--- config.mk ---
export PLATFORM = ihp-sg13g2
export DESIGN_NAME = stack_op_sequencer
export DESIGN_NICKNAME = d
export VERILOG_FILES = /design/src/rtl/stack_seq_pkg.sv /design/src/rtl/stack_seq_alu.sv /design/src/rtl/stack_op_sequencer.sv
export SDC_FILE = /design/constraint.sdc
export NUM_CORES = 1
export LEC_CHECK = 0
export ABC_AREA = 0
export CORE_AREA = 18 18 175 178
export CTS_BUF_LIST = sg13g2_buf_16
export DETAILED_ROUTE_END_ITERATION = 8
export DIE_AREA = 0 0 193 196
export DONT_BUFFER_PORTS = 1
export GPL_TIMING_DRIVEN = 1
export PLACE_DENSITY_LB_ADDON = 0.25
export SLEW_MARGIN = 30
export SYNTH_ARGS = -nofsm -noshare
export SYNTH_HDL_FRONTEND = slang
export SYNTH_SLANG_ARGS = --single-unit
--- constraint.sdc ---
create_clock -name clock -period 3.68 [get_ports clock]
set_input_delay 0.368 -clock clock [delete_from_list [all_inputs] [get_ports clock]]
set_output_delay 0.368 -clock clock [all_outputs]
set_load 0.02 [all_outputs]
--- src/rtl/stack_seq_pkg.sv ---
// Shared opcode/state encodings for the stack op sequencer.
// Pure declarations: no latency, no flow control.
// Backpressure: not applicable.
package stack_seq_pkg;

    localparam int WIDTH_DEFAULT = 32;

    typedef enum logic [2:0] {
        OP_PUSHI = 3'd0,
        OP_POP   = 3'd1,
        OP_ADD   = 3'd2,
        OP_SUB   = 3'd3,
        OP_AND   = 3'd4,
        OP_OR    = 3'd5,
        OP_SLT   = 3'd6,
        OP_MUL   = 3'd7
    } op_e;

    typedef enum logic [2:0] {
        ST_IDLE  = 3'd0,
        ST_LATCH = 3'd1,
        ST_POP1  = 3'd2,
        ST_POP2  = 3'd3,
        ST_PUSH  = 3'd4
    } state_e;

    function automatic logic is_alu(input op_e op);
        return (op != OP_PUSHI) && (op != OP_POP);
    endfunction

endpackage

--- src/rtl/stack_seq_alu.sv ---
// Combinational binary ALU for the stack op sequencer; MUL exists only with STACK_OP_MUL_EN.
// Latency: 0 cycles (pure combinational).
// Backpressure: none; result follows inputs.
module stack_seq_alu
    import stack_seq_pkg::*;
#(
    parameter int WIDTH = WIDTH_DEFAULT
) (
    input  op_e              op,
    input  logic [WIDTH-1:0] a,
    input  logic [WIDTH-1:0] b,
    output logic [WIDTH-1:0] result
);

    always_comb begin
        result = '0;
        case (op)
            OP_ADD:  result = a + b;
            OP_SUB:  result = a - b;
            OP_AND:  result = a & b;
            OP_OR:   result = a | b;
            OP_SLT:  result = {{(WIDTH-1){1'b0}}, ($signed(a) < $signed(b))};
`ifdef STACK_OP_MUL_EN
            OP_MUL:  result = a * b;
`endif
            default: result = '0;
        endcase
    end

endmodule

--- src/rtl/stack_op_sequencer.sv ---
// Command-driven STACK initiator: PUSHI/POP/binary ALU ops, local occupancy tracking (MUL via STACK_OP_MUL_EN).
// Latency: PUSHI 1 cycle, POP 2 cycles, ALU 4 cycles from accept to res_valid; rejects pulse err after 1 cycle.
// Backpressure: cmd_ready is high only in IDLE; cmd_valid while busy is ignored.
module stack_op_sequencer
    import stack_seq_pkg::*;
#(
    parameter  int WIDTH = WIDTH_DEFAULT,
    parameter  int DEPTH = 8,
    localparam int DW    = $clog2(DEPTH + 1)
) (
    input  logic             clock,
    input  logic             reset,
    input  logic             cmd_valid,
    output logic             cmd_ready,
    input  logic [2:0]       cmd_op,
    input  logic [WIDTH-1:0] cmd_imm,
    output logic             stk_push,
    output logic             stk_pop,
    output logic [WIDTH-1:0] stk_data,
    input  logic [WIDTH-1:0] stk_top,
    input  logic [WIDTH-1:0] stk_next,
    output logic             res_valid,
    output logic [WIDTH-1:0] res_data,
    output logic             err,
    output logic [DW-1:0]    depth
);

    localparam logic [DW-1:0] DEPTH_MAX = DW'(DEPTH);

    state_e           state_q, state_d;
    op_e              op_q;
    op_e              cmd_op_e;
    logic [WIDTH-1:0] a_q, b_q;
    logic [WIDTH-1:0] res_q;
    logic [WIDTH-1:0] alu_res;
    logic [DW-1:0]    depth_q;
    logic             err_q;
    logic             accept;
    logic             reject;
    logic             op_illegal;

    assign cmd_op_e = op_e'(cmd_op);
    assign accept   = cmd_valid && (state_q == ST_IDLE);

`ifdef STACK_OP_MUL_EN
    assign op_illegal = 1'b0;
`else
    assign op_illegal = (cmd_op_e == OP_MUL);
`endif

    // Checks in priority order; a reject leaves the stack and depth untouched.
    always_comb begin
        reject = 1'b0;
        if (op_illegal)
            reject = 1'b1;
        else if (cmd_op_e == OP_PUSHI)
            reject = (depth_q == DEPTH_MAX);
        else if (cmd_op_e == OP_POP)
            reject = (depth_q == '0);
        else
            reject = (depth_q == '0) || (depth_q == DW'(1));
    end

    always_comb begin
        state_d = state_q;
        case (state_q)
            ST_IDLE:  if (accept && !reject)
                          state_d = (cmd_op_e == OP_PUSHI) ? ST_PUSH : ST_LATCH;
            ST_LATCH: state_d = ST_POP1;
            ST_POP1:  state_d = is_alu(op_q) ? ST_POP2 : ST_IDLE;
            ST_POP2:  state_d = ST_PUSH;
            ST_PUSH:  state_d = ST_IDLE;
            default:  state_d = ST_IDLE;
        endcase
    end

    stack_seq_alu #(.WIDTH(WIDTH)) u_alu (
        .op     (op_q),
        .a      (a_q),
        .b      (b_q),
        .result (alu_res)
    );

    // res_q doubles as the push payload, so res_data and stk_data agree on push cycles.
    always_ff @(posedge clock) begin
        if (reset) begin
            state_q <= ST_IDLE;
            op_q    <= OP_PUSHI;
            a_q     <= '0;
            b_q     <= '0;
            res_q   <= '0;
            depth_q <= '0;
            err_q   <= 1'b0;
        end else begin
            state_q <= state_d;
            err_q   <= accept && reject;
            if (accept && !reject) begin
                op_q <= cmd_op_e;
                if (cmd_op_e == OP_PUSHI)
                    res_q <= cmd_imm;
            end
            if (state_q == ST_LATCH) begin
                a_q <= stk_next;
                b_q <= stk_top;
                if (op_q == OP_POP)
                    res_q <= stk_top;
            end
            if (state_q == ST_POP2)
                res_q <= alu_res;
            if (state_q == ST_PUSH)
                depth_q <= depth_q + DW'(1);
            else if ((state_q == ST_POP1) || (state_q == ST_POP2))
                depth_q <= depth_q - DW'(1);
        end
    end

    assign cmd_ready = (state_q == ST_IDLE);
    assign stk_push  = (state_q == ST_PUSH);
    assign stk_pop   = (state_q == ST_POP1) || (state_q == ST_POP2);
    assign stk_data  = stk_push ? res_q : '0;
    assign res_valid = (state_q == ST_PUSH) || ((state_q == ST_POP1) && (op_q == OP_POP));
    assign res_data  = res_q;
    assign err       = err_q;
    assign depth     = depth_q;

endmodule
==> results.toml, run 1 <==
[status]
status = "finished, violations left"
violations = "fanout limit"

[route]
wirelength_mm = 39.6
num_vias = 9827
via_per_inst = 6.70
drc_errors = 0
firstDrtPassIters = 5
ant_nets = 0
drt-initial-drc-count = 658
wl_per_cell_um = 27.0

[floorplan]
die_y_um = 196
n_tap_cell = 0
dieWidth_um = 193
num_rows = 42
coreArea_um2 = 24800
start_util_pct = 68.5
die-area_um2 = 37800
ios = 175

[run]
maxCapViolations = 0

[cts]
clock_latency_ps = 220
ctsResizeCount = 0
cts_tree = "done"
postCtsSetupBuffers = 0
ctsRootBufferMaster = "buf_16"
cts_hold_buf = 0
cts_max_level = 4
cts_max_path_buffers = 2
numCtsBuffers = 17
clkSinkCount = 107
clk_pin_slew_ps = 30

[placed_design]
dpl-instance-area_um2 = 17200
dp.cells = 1445
dpl.hpwl_mm = 31.2
gp_congestion = 0.556
port_buffers = 0
pre_cts_slack_ps = 1050

[layout]
seq_area_um2 = 5240
final_common_cell = "nand2_1"
areaGrowthSynthToFinish_pct = 5.84
num-nets-final = 1566
multi_input_area_um2 = 10100
num_antenna_cells = 0
num-fill-cells = 1271
utilization_pct = 72.5
layout_common_cells = "nand2_1 (235), a21oi_1 (166), o21ai_1 (148)"
stdcell_area_um2 = 18000
final-instance-count-excl-fill = 1467
drive_above_1_share_pct = 1.77

[timing]
fin_skew_ps = 8.60
period_needed_ps = 2710
setup-tns-final_ps = 0
final_max_slew_viol_count = 0
setup_viol = 0
fanout_violations = 1
whs_ps = 209
rsz0062_at_grt = "no"
hold_viol_final = 0
fmax_mhz = 369
period_share_pct = 73.7
setup_slack_ps = 967
relSlewSlack_pct = 80.2
worst_pin_slew_ps = 496

[grt]
grt_pass1_wl_mm = 61.4
grt_pass1_vias = 9172
grt_usage_pct = 13.7
antenna_found_initial = 0
grt_overflow = 0
grt_max_degree = 102

[critical_path]
arrival_ps = 2790
critPathBufInv = 1
cp_max_fo = 8
slowest_stage = "o21ai_1"
critical_path_class = "flop to flop"
cp-start-kind = "flop"
end_kind = "flop"
critPathRequiredTime_ps = 3760
crit_path_frequent_cell = "a221oi_1"
slowest_delay_ps = 420
crit_chain = "buf_1, and2_1, or2_1, a221oi_1, a21o_2, a221oi_1, o21ai_1, a221oi_1, nor3_2, a221oi_1, or3_1, a21o_1, a221oi_1"
critPathTopFamily = "compound AO/OA/AOI/OAI gates"

[hold_path]
hold_path.class = "input pin to flop"

[synth]
yosysSeqAreaShare_pct = 30.8
synth_area_um2 = 17000
syn_inst = 1372
ys_seq_elements = 107
ys_types = 35
synth_area_per_cell_um2 = 12.4
yosys_warnings = 1

[power]
peakVddDrop_v = 0.00397
power.total_mw = 3.57
p_leak_nw = 494
pwr_density_cell_nw_per_um2 = 198
logic make-up after synthesis:
kind of cell	after synthesis	synth area share [%]
AND/OR/NAND/NOR	560	27.0
AO/OA/AOI/OAI	447	27.2
buffers and inverters	200	9.85
other	1	0.0426
flip-flops	107	30.8
XOR/XNOR	49	4.18
multiplexers	8	0.853
worst register-to-register path, stage by stage, from the launching register on:
cell      delay, ps
dfrbpq_1        220
buf_1           150
and2_1          110
or2_1           110
a221oi_1        230
a21o_2          220
a221oi_1        140
o21ai_1         420
a221oi_1        210
nor3_2          250
a221oi_1        100
or3_1           150
a21o_1          120
a221oi_1        130
cell type report:
type	count	area share, %
tie cells	107	4.31
repair buffers	107	4.31
clock inverters	5	0.151
clock buffers	17	4.28
multi-input cells	1064	56.0
flip-flops and latches	107	29.1
inverters	60	1.81
final timing paths:
| check | startpoint | slack (ps) | endpoint | depth (start not counted) |
|---|---|---|---|---|
| setup / recovery | b_q[3] | 970 | res_data[29] | 13 |
| hold / removal | reset | 210 | b_q[2] | 1 |
| setup reg to reg | b_q[3] | 970 | res_data[29] | 13 |
| hold reg to reg | b_q[26] | 290 | b_q[26] | 2 |
routing by layer:
layer / routed length, um / vias to the layer above / track usage, %
Metal1: - / 4882 / -
Metal2: 19300 / 4465 / 33.6
Metal3: 17600 / 474 / 21.6
Metal4: 2650 / 6 / 1.02
Metal5: 42 / - / 0
registers in the layout (all words and copies together), names as in the netlist:
register,count
a_q,32
b_q,32
depth,4
err,1
op_q,3
res_data,32
state_q,3
synth_stat cells (all sizes together):
cell    count  share of area (%)
inv        60                1.9
nor2      107                4.6
nor2b      30                1.6
a21o       29                2.2
mux2        8               0.85
tiehi       1              0.043
nand4       3               0.19
or3         8               0.60
and4        1              0.085
a21oi     168                9.0
nor3       34                1.9
a221oi     76                6.5
a22oi      26                1.7
nand2b     34                1.8
nand2     235                 10
o21ai     148                7.9
xor2       15                1.3
dfrbpq    107                 31
nor4        8               0.51
xnor2      34                2.9
and3        9               0.67
nand3      29                1.5
nand3b      3               0.22
or2         7               0.37
and2       49                2.6
buf       140                7.9
or4         3               0.26
report_power, final:
| part | switching (mW) | total [mW] | internal, mW |
|---|---|---|---|
| clock network | 0.354 | 1.03 | 0.671 |
| registers | 0.0748 | 1.76 | 1.68 |
| logic | 0.498 | 0.790 | 0.292 |
Note: power is estimated with default switching activity, not from simulation.
==> inputs of run 2 (changes only) <==
--- a/config.mk
+++ b/config.mk
@@ -6,10 +6,10 @@
 export NUM_CORES = 1
 export LEC_CHECK = 0
 export ABC_AREA = 0
-export CORE_AREA = 18 18 175 178
+export CORE_AREA = 18 18 181 184
 export CTS_BUF_LIST = sg13g2_buf_16
 export DETAILED_ROUTE_END_ITERATION = 8
-export DIE_AREA = 0 0 193 196
+export DIE_AREA = 0 0 199 202
 export DONT_BUFFER_PORTS = 1
 export GPL_TIMING_DRIVEN = 1
 export PLACE_DENSITY_LB_ADDON = 0.25
==> constraint.sdc (replaced) <==
create_clock -name clock -period 2.55 [get_ports clock]
set_input_delay 0.255 -clock clock [delete_from_list [all_inputs] [get_ports clock]]
set_output_delay 0.255 -clock clock [all_outputs]
set_load 0.02 [all_outputs]
==> results.toml, run 2 (synthesis results as in run 1) <==
[timing]
fanout_violations = 1
setup-tns-final_ps = 0
hold_viol_final = 0
setup_viol = 0
fmax_mhz = 424
relSlewSlack_pct = 80.3
period_share_pct = 92.5
final_max_slew_viol_count = 0
worst_pin_slew_ps = 494
period_needed_ps = 2360
fin_skew_ps = 7.35

[grt]
antenna_found_initial = 0
grt_usage_pct = 13.2
grt_overflow = 0
grt_pass1_wl_mm = 62.5
grt_max_degree = 102
grt_pass1_vias = 9387

[placed_design]
port_buffers = 0
dpl.hpwl_mm = 32.2
dpl-instance-area_um2 = 17300
gp_congestion = 0.504

[floorplan]
die_y_um = 202
num_rows = 43
ios = 175
die-area_um2 = 40200
coreArea_um2 = 26400
n_tap_cell = 0
start_util_pct = 64.3
dieWidth_um = 199

[route]
firstDrtPassIters = 5
drt-initial-drc-count = 834
wirelength_mm = 40.3
ant_nets = 0
num_vias = 9867
via_per_inst = 6.66
drc_errors = 0
wl_per_cell_um = 27.2

[power]
pwr_density_cell_nw_per_um2 = 285
switching_share_pct = 25.8
intPower_mw = 3.83
power.total_mw = 5.17
pwr-share-clk_pct = 28.5
peakVddDrop_v = 0.0128
power_frac_seq_pct = 49.3
p_sw_mw = 1.34
comb_power_share_pct = 22.2
p_leak_nw = 585

[critical_path]
critPathRequiredTime_ps = 2630
critical_path_class = "flop to flop"
end_kind = "flop"
cp_max_fo = 7
arrival_ps = 2440
cp-start-kind = "flop"

[hold_path]
hold_path.class = "input pin to flop"

[layout]
stdcell_area_um2 = 18100
areaGrowthSynthToFinish_pct = 6.55
num-nets-final = 1581
drive_above_1_share_pct = 2.16
final_common_cell = "nand2_1"
layout_common_cells = "nand2_1 (235), a21oi_1 (166), o21ai_1 (148), buf_1 (116)"
num_antenna_cells = 0
num-fill-cells = 1422

[cts]
cts_tree = "done"
clock_latency_ps = 230
clk_pin_slew_ps = 30
cts_max_level = 4
cts_hold_buf = 0
numCtsBuffers = 17
cts_max_path_buffers = 2
clkSinkCount = 107
ctsRootBufferMaster = "buf_16"

[status]
status = "finished, violations left"
violations = "fanout limit"

[run]
maxCapViolations = 0
==> run 2: changes by cell type in the layout (fill, tap and decap cells not counted), sizes merged <==
cell  delta
buf     +15
==> run 2: metal layers <==
layer	track usage (%)	routed length (um)	up-vias
Metal3	20.4	17700	448
Metal5	0	32	-
Metal1	-	-	4900
Metal2	33.0	20000	4511
Metal4	0.602	2630	8
==> run 2: final timing paths <==
check                           startpoint            to  slack (ps)  cells after the start
worst max-delay path                a_q[4]  res_data[25]         190                     14
worst min-delay path                 reset   res_data[1]          90                      1
worst max register to register      a_q[4]  res_data[25]         190                     14
worst min register to register     b_q[15]       b_q[15]         300                      2
==> run 2: critical path: stages (launching register included) <==
cell and delay [ps]:
dfrbpq_1 240, buf_1 140, xor2_1 160, a221oi_1 80, o21ai_1 80, nand3_1 190
a21o_1 190, a221oi_1 210, buf_2 160, a21o_1 140, nand3_1 130, a21oi_1 110
a221oi_1 80, or3_1 160, a221oi_1 150
==> run 2: what timing repair did <==
| action | 4_1_cts | 5_1_grt |
|---|---|---|
| endpoints found under the setup margin | 0 | 6 |
| resized for setup | 0 | 2 |
| setup buffers | 0 | 3 |
| endpoints found under the hold margin | 0 | 0 |
==> run 2: cell type report <==
cell class / count / area [um^2] / share of cell area, %
timing repair buffer: 122 / 896 / 4.94
tie: 107 / 777 / 4.28
multi-input combinational: 1064 / 10100 / 55.7
sequential: 107 / 5240 / 28.9
clock inverter: 5 / 27.2 / 0.150
clock buffer: 17 / 771 / 4.25
inverter: 60 / 327 / 1.80
==> run 2: power by group through the flow <==
stage                     Sequential, mW  Clock, mW  Combinational (mW)
after floorplan                     2.49          0               0.987
after global placement              2.56          0                1.08
after detailed placement            2.57          0                1.11
after CTS                           2.55       1.49                1.11
after global routing                2.56       1.56                1.27
final                               2.55       1.47                1.15
==> run 2: through the flow <==
stage / hold WS (ps) / setup slack (ps) / util (%) / std cells
after floorplan: 296 / 535 / - / 1478
after global placement: 296 / 329 / 65.4 / 1457
after detailed placement: 302 / 225 / 65.4 / 1457
after CTS: 92.5 / 174 / 68.5 / 1479
after global routing: 77.1 / -20.2 / 68.6 / 1482
final: 89.5 / 191 / 68.6 / 1482
